$ cat config.mk
export PLATFORM = asap7
export DESIGN_NAME = shift_seq_ctrl_flat
export DESIGN_NICKNAME = d
export VERILOG_FILES = /design/src/rtl/shift_seq_ctrl_if.sv /design/src/rtl/shift_seq_ctrl.sv /design/src/flat_wrapper.sv
export SDC_FILE = /design/constraint.sdc
export NUM_CORES = 1
export LEC_CHECK = 0
export BUFFER_PORTS_ARGS = -buffer_cell BUFx2_ASAP7_75t_R
export CAP_MARGIN = 20
export CORE_UTILIZATION = 40
export CORNER = TC
export DETAILED_ROUTE_END_ITERATION = 8
export PLACE_DENSITY = 0.68
export REMOVE_ABC_BUFFERS = 1
export SETUP_SLACK_MARGIN = 10.0
export SYNTH_ARGS = -nofsm -noshare
export SYNTH_HDL_FRONTEND = slang
export SYNTH_SLANG_ARGS = --single-unit
$ cat constraint.sdc
# times in ps, capacitances in fF
create_clock -name clk -period 723 [get_ports clk]
set_clock_uncertainty 15 [all_clocks]
set_input_delay 144.6 -clock clk [delete_from_list [all_inputs] [get_ports clk]]
set_output_delay 144.6 -clock clk [all_outputs]
set_load 2 [all_outputs]
$ cat src/rtl/shift_seq_ctrl_if.sv
// Handshake/bus bundle between the serial shift controller, its upstream word source,
// the external 4-bit right-shift register and the downstream serial sink.
interface shift_seq_ctrl_if;
    logic       in_valid;
    logic [3:0] in_data;
    logic       in_ready;
    logic       flush;
    logic       sr_load;
    logic [3:0] sr_data;
    logic       sr_ena;
    logic       sr_q0;
    logic       out_valid;
    logic       out_bit;
    logic       out_last;
    logic       out_ready;
    logic [7:0] word_cnt;

    modport master (
        input  in_valid, in_data, flush, sr_q0, out_ready,
        output in_ready, sr_load, sr_data, sr_ena, out_valid, out_bit, out_last, word_cnt
    );
    modport slave (
        output in_valid, in_data, flush, sr_q0, out_ready,
        input  in_ready, sr_load, sr_data, sr_ena, out_valid, out_bit, out_last, word_cnt
    );
endinterface

$ cat src/rtl/shift_seq_ctrl.sv
// Sequences an external right-shift register to serialise 4-bit words LSB first.
// Optional SHIFT_SEQ_CTRL_PARITY_EN appends an even-parity beat after the data beats.
module shift_seq_ctrl #(
    parameter int SHIFTS = 4
) (
    input  logic            clk,
    input  logic            areset,
    shift_seq_ctrl_if.master bus
);
    typedef enum logic {IDLE, SHIFT} state_t;

    localparam logic [2:0] LAST_DATA = 3'(SHIFTS - 1);
`ifdef SHIFT_SEQ_CTRL_PARITY_EN
    localparam logic [2:0] LAST_BEAT = 3'(SHIFTS);
`else
    localparam logic [2:0] LAST_BEAT = LAST_DATA;
`endif

    state_t     state_q, state_d;
    logic [2:0] beat_q, beat_d;
    logic [7:0] wcnt_q, wcnt_d;
    logic       last, data_beat;
`ifdef SHIFT_SEQ_CTRL_PARITY_EN
    logic       par_q, par_d;
`endif

    always_ff @(posedge clk or posedge areset) begin
        if (areset) begin
            state_q <= IDLE;
            beat_q  <= '0;
            wcnt_q  <= '0;
`ifdef SHIFT_SEQ_CTRL_PARITY_EN
            par_q   <= 1'b0;
`endif
        end else begin
            state_q <= state_d;
            beat_q  <= beat_d;
            wcnt_q  <= wcnt_d;
`ifdef SHIFT_SEQ_CTRL_PARITY_EN
            par_q   <= par_d;
`endif
        end
    end

    always_comb begin
        state_d       = state_q;
        beat_d        = beat_q;
        wcnt_d        = wcnt_q;
`ifdef SHIFT_SEQ_CTRL_PARITY_EN
        par_d         = par_q;
        data_beat     = (beat_q <= LAST_DATA);
`else
        data_beat     = 1'b1;
`endif
        last          = (beat_q == LAST_BEAT);
        bus.in_ready  = 1'b0;
        bus.sr_load   = 1'b0;
        bus.sr_data   = bus.in_data;
        bus.sr_ena    = 1'b0;
        bus.out_valid = 1'b0;
        bus.out_bit   = bus.sr_q0;
        bus.out_last  = 1'b0;
        bus.word_cnt  = wcnt_q;

        case (state_q)
            IDLE: begin
                // flush is ignored here so an abort never blocks the next accept
                bus.in_ready = 1'b1;
                bus.sr_load  = bus.in_valid;
                if (bus.in_valid) begin
                    beat_d  = '0;
                    state_d = SHIFT;
`ifdef SHIFT_SEQ_CTRL_PARITY_EN
                    par_d   = ^bus.in_data;
`endif
                end
            end
            SHIFT: begin
                bus.out_valid = 1'b1;
                bus.out_last  = last;
`ifdef SHIFT_SEQ_CTRL_PARITY_EN
                if (!data_beat) bus.out_bit = par_q;
`endif
                // flush beats a simultaneous transfer: no shift, no count
                bus.sr_ena = bus.out_ready & ~bus.flush & data_beat;
                if (bus.flush) begin
                    state_d = IDLE;
                end else if (bus.out_ready) begin
                    beat_d = beat_q + 3'd1;
                    if (last) begin
                        state_d = IDLE;
                        if (wcnt_q != 8'hFF) wcnt_d = wcnt_q + 8'd1;
                    end
                end
            end
            default: state_d = IDLE;
        endcase
    end
endmodule

$ cat src/flat_wrapper.sv
// flat-port wrapper written by rule: the top's interface ports become plain ports
module shift_seq_ctrl_flat 
#(
    parameter int SHIFTS = 4
)
  (clk, areset, bus_in_valid, bus_in_data, bus_flush, bus_sr_q0, bus_out_ready, bus_in_ready, bus_sr_load, bus_sr_data, bus_sr_ena, bus_out_valid, bus_out_bit, bus_out_last, bus_word_cnt);
  shift_seq_ctrl_if bus_i ();
  input  logic clk;
  input  logic areset;
  input wire logic [$bits(bus_i.in_valid)-1:0] bus_in_valid;
  input wire logic [$bits(bus_i.in_data)-1:0] bus_in_data;
  input wire logic [$bits(bus_i.flush)-1:0] bus_flush;
  input wire logic [$bits(bus_i.sr_q0)-1:0] bus_sr_q0;
  input wire logic [$bits(bus_i.out_ready)-1:0] bus_out_ready;
  output wire logic [$bits(bus_i.in_ready)-1:0] bus_in_ready;
  output wire logic [$bits(bus_i.sr_load)-1:0] bus_sr_load;
  output wire logic [$bits(bus_i.sr_data)-1:0] bus_sr_data;
  output wire logic [$bits(bus_i.sr_ena)-1:0] bus_sr_ena;
  output wire logic [$bits(bus_i.out_valid)-1:0] bus_out_valid;
  output wire logic [$bits(bus_i.out_bit)-1:0] bus_out_bit;
  output wire logic [$bits(bus_i.out_last)-1:0] bus_out_last;
  output wire logic [$bits(bus_i.word_cnt)-1:0] bus_word_cnt;
  assign bus_i.in_valid = bus_in_valid;
  assign bus_i.in_data = bus_in_data;
  assign bus_i.flush = bus_flush;
  assign bus_i.sr_q0 = bus_sr_q0;
  assign bus_i.out_ready = bus_out_ready;
  assign bus_in_ready = bus_i.in_ready;
  assign bus_sr_load = bus_i.sr_load;
  assign bus_sr_data = bus_i.sr_data;
  assign bus_sr_ena = bus_i.sr_ena;
  assign bus_out_valid = bus_i.out_valid;
  assign bus_out_bit = bus_i.out_bit;
  assign bus_out_last = bus_i.out_last;
  assign bus_word_cnt = bus_i.word_cnt;
  shift_seq_ctrl #(.SHIFTS(SHIFTS)) u_core (.clk(clk), .areset(areset), .bus(bus_i));
endmodule
==> results of run 1 <==
## cell families after synthesis
kind of cell | count (synthesis) | share of synthesized area
flops | 12 | 0.4333
buf+inv | 19 | 0.1153
other cells | 1 | 0.004167
simple gates | 26 | 0.2736
xor+xnor | 4 | 0.06667
compound gates | 10 | 0.1069
## report_power, final
part	switching, mW	internal (mW)	total (mW)
registers	0.00249	0.0173	0.0197
logic	0.00577	0.00439	0.0102
clock network	0.00653	0.00885	0.0154
## per-layer routing
metal | vias up | wire length, um | global-route usage
M1 | 263 | - | -
M2 | 373 | 63 | 0.09167
M3 | 43 | 77 | 0.07987
M4 | 14 | 16 | 0.01669
M5 | 6 | 10 | 0.02730
M6 | 0 | 1 | 0.005188
M7 | - | 0 | 0
## synthesized netlist by cell type
cell type	n	share of area
AND2x2	3	0.025
AND2x4	1	0.014
AND3x1	6	0.050
AND3x4	1	0.019
AND4x2	1	0.011
AND5x1	1	0.011
AO21x1	4	0.033
AOI211x1	1	0.017
AOI21x1	2	0.022
BUFx12f	1	0.025
BUFx2	5	0.035
DFFASRHQNx1	12	0.43
INVx1	12	0.050
INVx2	1	0.0056
NAND2x1	1	0.0083
NAND3x1	1	0.015
NOR2x1	3	0.025
NOR2x2	2	0.028
NOR3x1	2	0.031
OA21x2	1	0.0097
OAI21x1	1	0.011
OAI22x1	1	0.014
OR2x2	1	0.0083
OR3x1	1	0.0083
OR4x1	2	0.019
TIEHIx1	1	0.0042
XNOR2x1	4	0.067
## state kept, by name (all words and copies together), names as in the netlist
register,flops
u_core.bus.word_cnt,8
u_core.beat_q,3
u_core.state_q,1
## worst max-delay path, cell delays in order
cell    delay [ps]
BUFx2           18
NOR2x2          13
AND2x2          34
BUFx2           26
## cell type report
| class | count | area share |
|---|---|---|
| Multi-Input combinational cell | 40 | 0.3602 |
| Timing Repair Buffer | 17 | 0.09508 |
| Sequential cell | 12 | 0.3490 |
| Clock buffer | 4 | 0.03020 |
| Tie cell | 12 | 0.04027 |
| Inverter | 13 | 0.04474 |
| Tap cell | 36 | 0.08054 |
## final timing paths
check | slack (ps) | cells past startpoint | to
setup / recovery | 327 | 4 | bus_sr_ena
hold / removal | 48 | 1 | u_core.bus.word_cnt[2]$_DFFE_PP0P_
setup reg to reg | 478 | 4 | u_core.bus.word_cnt[2]$_DFFE_PP0P_
hold reg to reg | 48 | 1 | u_core.bus.word_cnt[2]$_DFFE_PP0P_
max in group asynchronous | 564 | 2 | u_core.bus.word_cnt[3]$_DFFE_PP0P_
min in group asynchronous | 106 | 2 | u_core.state_q$_DFF_PP0_
==> results.py, run 1 <==
metrics = {
    "outcome": {
        "status": "finished, final reports clean",
    },
    "clock_tree": {
        "ctsResizeCount": 0,
        "h-tree-depth": 1,
        "cts_setup_buffers": 0,
        "cts_tree": "built",
        "cts.sinks": 12,
        "cts_buffer_depth": 2,
        "holdBufCountCts": 0,
        "cts-buffers-inserted": 3,
        "insertion_delay_ps": 41,
        "path_clk_slew_ps": 22,
        "clock_tree.root_cell": "BUFx2",
    },
    "critical_path": {
        "r2r-start": "u_core.state_q$_DFF_PP0_",
        "critPathKind": "in2out",
        "crit_arrival_ps": 236,
        "startpoint": "bus_flush",
        "cp_max_fo": 5,
        "cp-end-kind": "primary output",
        "startpoint_type": "input port",
        "required_ps": 563,
    },
    "layout": {
        "regArea_um2": 4.549,
        "final_util": 0.5284,
        "multi_input_area_um2": 4.695,
        "finalNonFillerCells": 134,
        "fillers": 137,
        "insertedDiodeCount": 0,
        "area_delta_synth_final_pct": 24.16,
        "final_nets": 109,
        "drive_above_1_share": 0.3265,
        "most-common-layout-cells": "20 x BUFx2, 12 x INVx1, 12 x DFFASRHQNx1, 12 x TIEHIx1, 6 x AND3x1",
        "layout_commonest_cell": "BUFx2",
        "design_area_um2": 13.03,
    },
    "sta": {
        "hold-worst-slack_ps": 48.29,
        "fin_ws_ps": 327.1,
        "max-slew-margin-rel": 0.6976,
        "hold_violations": 0,
        "rsz0062_at_grt": "false",
        "final_max_slew_viol_count": 0,
        "max_freq_ghz": 2.526,
        "finalCritPeriodShare": 0.5475,
        "setup_violations": 0,
        "tightest_slew_ps": 96.76,
        "period_needed_ps": 395.9,
        "fin_tns_setup_ps": 0,
    },
    "global_route": {
        "grt_pass1_vias": 648,
        "grt_max_degree": 13,
        "grt_usage": 0.04421,
        "grt_overflow": 0,
        "grt_pass1_wl_um": 281,
    },
    "detailed_routing": {
        "wirelength_um": 168,
        "vias_per_cell": 5.216,
        "antenna_left": 0,
        "drt-initial-drc-count": 3,
        "vias": 699,
        "dr.pass1.iters": 2,
        "routedWlPerCell_um": 1.254,
        "drc_errors": 0,
    },
    "logic_synthesis": {
        "syn_area_um2": 10.50,
        "ys_types": 27,
        "synthCells": 72,
        "synth-seq-cells": 12,
        "ys_warn_count": 1,
        "yosysSeqAreaShare": 0.4333,
        "synth_area_per_cell_um2": 0.1458,
    },
    "pwr": {
        "p_leak_nw": 9.983,
        "power.total_mw": 0.04530,
        "powerDensity_mw_per_mm2": 3475,
        "ir_drop_v": 0.001007,
    },
    "worst_hold_path": {
        "min_from": "u_core.bus.word_cnt[2]$_DFFE_PP0P_",
        "hp-class": "reg2reg",
    },
    "job": {
        "cap_violations": 0,
    },
    "floorplanning": {
        "pin_count": 28,
        "coreArea_um2": 24.67,
        "die_w_um": 7.122,
        "die-area_um2": 50.72,
        "initial_core_util": 0.4256,
        "die_h_um": 7.122,
        "rows": 18,
    },
    "placed_design": {
        "dpl_cell_area_um2": 12.64,
        "gp_congestion": 0.4830,
        "io_buffers": 17,
        "dp_hpwl_um": 131.1,
        "dp_slack_ps": 326.8,
        "dpl.cell_count": 130,
    },
}
Note: power is estimated with default switching activity, not from simulation.
==> run 2, diff against run 1 <==
Settings changed: PLACE_DENSITY 0.68 to 0.7.
Clock period 723 ps to 340 ps, I/O delays scaled along.
==> results.py, run 2 (synthesis results as in run 1) <==
metrics = {
    "global_route": {
        "grt_usage": 0.04596,
        "grt_overflow": 0,
        "grt_max_degree": 13,
        "grt_pass1_vias": 649,
        "grt_pass1_wl_um": 295,
    },
    "critical_path": {
        "startpoint": "u_core.state_q$_DFF_PP0_",
        "critPathKind": "reg2out",
        "r2r-start": "u_core.state_q$_DFF_PP0_",
        "crit_arrival_ps": 214,
        "cp-end-kind": "primary output",
        "cp_max_fo": 6,
        "startpoint_type": "flip-flop",
        "required_ps": 257,
    },
    "layout": {
        "insertedDiodeCount": 0,
        "final_nets": 109,
        "fillers": 140,
        "drive_above_1_share": 0.3196,
        "layout_commonest_cell": "BUFx2",
        "design_area_um2": 12.86,
        "most-common-layout-cells": "20 x BUFx2, 12 x INVx1, 12 x DFFASRHQNx1, 12 x TIEHIx1, 6 x AND3x1",
        "largest_reg_flops": 8,
        "area_delta_synth_final_pct": 22.50,
    },
    "placed_design": {
        "dp_slack_ps": 89.66,
        "dpl_cell_area_um2": 12.64,
        "dp_hpwl_um": 139.6,
        "io_buffers": 17,
        "gp_congestion": 0.4910,
    },
    "floorplanning": {
        "initial_core_util": 0.4256,
        "rows": 18,
        "pin_count": 28,
        "die_h_um": 7.122,
        "die_w_um": 7.122,
        "coreArea_um2": 24.67,
        "die-area_um2": 50.72,
    },
    "clock_tree": {
        "cts.sinks": 12,
        "h-tree-depth": 1,
        "ctsResizeCount": 0,
        "cts-buffers-inserted": 3,
        "holdBufCountCts": 0,
        "path_clk_slew_ps": 21,
        "insertion_delay_ps": 40,
        "cts_tree": "built",
        "cts_setup_buffers": 0,
        "clock_tree.root_cell": "BUFx2",
        "cts_buffer_depth": 2,
    },
    "detailed_routing": {
        "dr.pass1.iters": 2,
        "drc_errors": 0,
        "drt-initial-drc-count": 8,
        "vias_per_cell": 5.218,
        "antenna_left": 0,
        "routedWlPerCell_um": 1.331,
        "wirelength_um": 177,
        "vias": 694,
    },
    "pwr": {
        "ir_drop_v": 0.002417,
        "powerDensity_mw_per_mm2": 6666,
        "p_leak_nw": 9.744,
        "power.total_mw": 0.08573,
    },
    "sta": {
        "tightest_slew_ps": 104.1,
        "max_freq_ghz": 3.371,
        "rsz0062_at_grt": "false",
        "fin_ws_ps": 43.33,
        "period_needed_ps": 296.7,
        "fin_tns_setup_ps": 0,
        "final_max_slew_viol_count": 0,
        "hold-worst-slack_ps": 31.31,
        "max-slew-margin-rel": 0.6747,
        "hold_violations": 0,
        "finalCritPeriodShare": 0.8726,
        "setup_violations": 0,
    },
    "job": {
        "cap_violations": 0,
    },
    "outcome": {
        "status": "finished, final reports clean",
    },
    "worst_hold_path": {
        "hp-class": "in2async",
    },
}
## run 2: changes by cell type in the layout (fill, tap and decap cells not counted)
| cell | delta |
|---|---|
| BUFx8 | -1 |
## run 2: path summary, 6_finish.rpt
| check | endpoint | slack (ps) | cells after the start |
|---|---|---|---|
| max | bus_sr_ena | 43 | 3 |
| min | u_core.bus.word_cnt[2]$_DFFE_PP0P_ | 31 | 2 |
| max reg2reg | u_core.bus.word_cnt[2]$_DFFE_PP0P_ | 96 | 4 |
| min reg2reg | u_core.bus.word_cnt[2]$_DFFE_PP0P_ | 49 | 1 |
| max in group asynchronous | u_core.state_q$_DFF_PP0_ | 254 | 2 |
| min in group clk | u_core.state_q$_DFF_PP0_ | 44 | 3 |
## run 2: area by class of cell
class                   instances  area, um2  area share
clock buffers                   3     0.2187     0.01701
inverters                      13     0.5832     0.04535
multi-input cells              40      4.695      0.3651
flip-flops and latches         12      4.549      0.3537
well taps                      36      1.050     0.08163
tie cells                      12     0.5249     0.04082
repair buffers                 17      1.239     0.09637
## run 2: through the flow
stage                     cells  utilization
final                       133       0.5213
after detailed placement    130       0.5124
after floorplan              77            -
after global placement      130       0.5124
after global routing        133       0.5213
after CTS                   133       0.5213
## run 2: worst max-delay path, cell delays in order (launching register included)
cell,delay (ps)
DFFASRHQNx1,86
NOR2x2,27
AND2x2,34
BUFx2,26
## run 2: routing by layer
layer	global-route usage	wire length [um]	up-vias
M6	0.005188	1	0
M5	0.02133	9	6
M4	0.02087	15	15
M7	0	0	-
M3	0.08365	81	38
M1	-	-	260
M2	0.09773	70	375
## run 2: power by group
part / switching (mW) / total (mW) / internal [mW]
Clock: 0.0128 / 0.0220 / 0.00912
Sequential: 0.00525 / 0.0420 / 0.0367
Combinational: 0.0124 / 0.0218 / 0.00934
Total: 0.0305 / 0.0857 / 0.0552
==> run 3, diff against run 2 <==
Settings changed: ABC_AREA set to 1, CELL_PAD_IN_SITES_DETAIL_PLACEMENT set to 1, CELL_PAD_IN_SITES_GLOBAL_PLACEMENT set to 2, CORE_UTILIZATION 40 to 29, PLACE_DENSITY 0.7 to 0.77.
==> results.py, run 3 <==
metrics = {
    "logic_synthesis": {
        "synth_compound_area_frac": 0.1464,
        "synth-simple-area-share": 0.2759,
        "ys_types": 22,
        "synth-seq-cells": 12,
        "synthTopCellsByArea": "DFFASRHQNx1 40%, XOR2x2 7.1%, NAND2x1 7.0%",
        "synth_top_area_frac": 0.4041,
        "synthTopCellsByCount": "12 x DFFASRHQNx1, 9 x INVx1, 9 x NAND2x1, 6 x NOR2x1, 6 x OAI21x1",
        "synthCells": 80,
        "synthArstFlopShare": 1.000,
        "synthFlopType": "DFFASRHQNx1",
        "yosysSeqAreaShare": 0.4041,
        "synth_area_per_cell_um2": 0.1407,
        "yosys.area_share.xor_xnor": 0.08679,
        "synth.most_common_cell": "DFFASRHQNx1",
        "synth_comb_area_leader": "simple AND/OR/NAND/NOR gates",
        "ys_warn_count": 1,
        "yosys.area.top_type": "DFFASRHQNx1",
        "syn_area_um2": 11.26,
        "synth_fa_ha_area_frac": 0,
    },
    "sta": {
        "fin_tns_setup_ps": 0,
        "fin_ws_ps": 48.34,
        "max_freq_ghz": 3.429,
        "final_max_slew_viol_count": 0,
        "setup_violations": 0,
        "max-slew-margin-rel": 0.6763,
        "tightest_slew_ps": 103.6,
        "finalCritPeriodShare": 0.8578,
        "hold_violations": 0,
        "rsz0062_at_grt": "false",
        "period_needed_ps": 291.7,
    },
    "layout": {
        "fillers": 236,
        "final_nets": 118,
        "largest_reg_flops": 8,
        "most-common-layout-cells": "20 x BUFx2, 12 x DFFASRHQNx1, 12 x TIEHIx1",
        "area_delta_synth_final_pct": 26.94,
        "finalNonFillerCells": 151,
        "layout_commonest_cell": "BUFx2",
        "drive_above_1_share": 0.3738,
        "insertedDiodeCount": 0,
    },
    "clock_tree": {
        "cts-buffers-inserted": 3,
        "holdBufCountCts": 0,
        "path_clk_slew_ps": 23,
        "cts.sinks": 12,
        "cts_buffer_depth": 2,
        "ctsResizeCount": 0,
        "cts_tree": "built",
        "cts_setup_buffers": 0,
        "insertion_delay_ps": 41,
        "clock_tree.root_cell": "BUFx2",
        "h-tree-depth": 1,
    },
    "detailed_routing": {
        "dr.pass1.iters": 2,
        "vias_per_cell": 4.742,
        "wirelength_um": 185,
        "antenna_left": 0,
        "vias": 716,
        "routedWlPerCell_um": 1.225,
        "drt-initial-drc-count": 27,
        "drc_errors": 0,
    },
    "floorplanning": {
        "die-area_um2": 67.73,
        "die_h_um": 8.230,
        "die_w_um": 8.230,
        "pin_count": 28,
        "coreArea_um2": 36.57,
        "initial_core_util": 0.3078,
        "rows": 22,
    },
    "critical_path": {
        "crit_chain": "INVx1 -> AND3x2 -> AND2x2 -> BUFx2",
        "crit_path_top_delay_cell": "DFFASRHQNx1",
        "r2r-start": "u_core.bus.word_cnt[1]$_DFFE_PP0P_",
        "slowest_delay_ps": 68,
        "r2r_end": "u_core.bus.word_cnt[4]$_DFFE_PP0P_",
        "startpoint_type": "flip-flop",
        "r2r_setup_slack_ps": 73,
        "cp_max_fo": 3,
        "crit_arrival_ps": 209,
        "required_ps": 257,
        "critPathKind": "reg2out",
        "reg2reg_depth": 6,
        "cp-end-kind": "primary output",
    },
    "pwr": {
        "powerDensity_mw_per_mm2": 14390,
        "p_leak_nw": 9.186,
        "ir_drop_v": 0.003361,
    },
    "global_route": {
        "grt_pass1_vias": 733,
        "grt_usage": 0.03722,
        "grt_overflow": 0,
        "grt_pass1_wl_um": 321,
        "grt_max_degree": 13,
    },
    "placed_design": {
        "dp_hpwl_um": 151.6,
        "dp_slack_ps": 68.54,
        "io_buffers": 17,
        "dpl.cell_count": 147,
        "gp_congestion": 0.4900,
    },
    "outcome": {
        "status": "finished, final reports clean",
    },
    "job": {
        "cap_violations": 0,
    },
    "worst_hold_path": {
        "hp-class": "in2async",
    },
}
-- run 3: cell type report --
class                           count  area (um2)  share of cell area
Timing Repair Buffer               17       1.239             0.08673
Multi-Input combinational cell     50       5.730              0.4010
Tie cell                           12      0.5249             0.03673
Clock buffer                        4      0.3937             0.02755
Sequential cell                    12       4.549              0.3184
Inverter                           12      0.5686             0.03980
Tap cell                           44       1.283             0.08980
-- run 3: power breakdown --
group	internal, mW	switching (mW)
registers	0.0585	0.0199
clock network	0.0188	0.0140
logic	0.0446	0.0498
-- run 3: kinds of logic (layout without fill, tap and decap cells) --
kind of cell              after synthesis  in the layout
buffers and inverters                  17             33
DFF                                    12             12
other                                   1             12
and+or+nand+nor                        29             29
AOI/OAI and AO/OA                      15             15
xor gates and xnor gates                6              6
-- run 3: metal layers --
metal  vias to the layer above  track usage  routed length [um]
M7                           -            0                   0
M6                           0     0.003887                   1
M5                           6      0.02255                  13
M4                          20      0.01290                   9
M3                          25      0.06300                  81
M2                         382      0.08431                  78
M1                         283            -                   -
-- run 3: worst max-delay path by stage --
stage	start	to	slack, ps	depth (start not counted)
2_1_floorplan	u_core.bus.word_cnt[1]$_DFFE_PP0P_	u_core.bus.word_cnt[4]$_DFFE_PP0P_	86	6
3_3_place_gp	u_core.bus.word_cnt[1]$_DFFE_PP0P_	u_core.bus.word_cnt[5]$_DFFE_PP0P_	77	6
3_5_place_dp	u_core.bus.word_cnt[1]$_DFFE_PP0P_	u_core.bus.word_cnt[4]$_DFFE_PP0P_	69	6
4_1_cts	u_core.beat_q[1]$_DFFE_PP0P_	bus_out_last	46	4
5_1_grt	u_core.beat_q[1]$_DFFE_PP0P_	bus_out_last	41	4
6_report	u_core.beat_q[1]$_DFFE_PP0P_	bus_out_last	48	4
-- run 3: critical path, delay by kind of cell, from the launching register on --
kind                   cells  cell delay [ps]
flip-flops                 1               68
AND/OR/NAND/NOR            2               61
buffers and inverters      2               38
-- run 3: metrics by stage --
step	hold WS (ps)	area (um2)	power (mW)	util
2_1_floorplan	40.32	11.37	0.1532	-
3_3_place_gp	42.93	13.89	0.1746	0.3800
3_5_place_dp	43.34	13.89	0.1756	0.3800
4_1_cts	31.04	14.29	0.2083	0.3908
5_1_grt	33.46	14.29	0.2143	0.3908
6_report	31.48	14.29	0.2056	0.3908
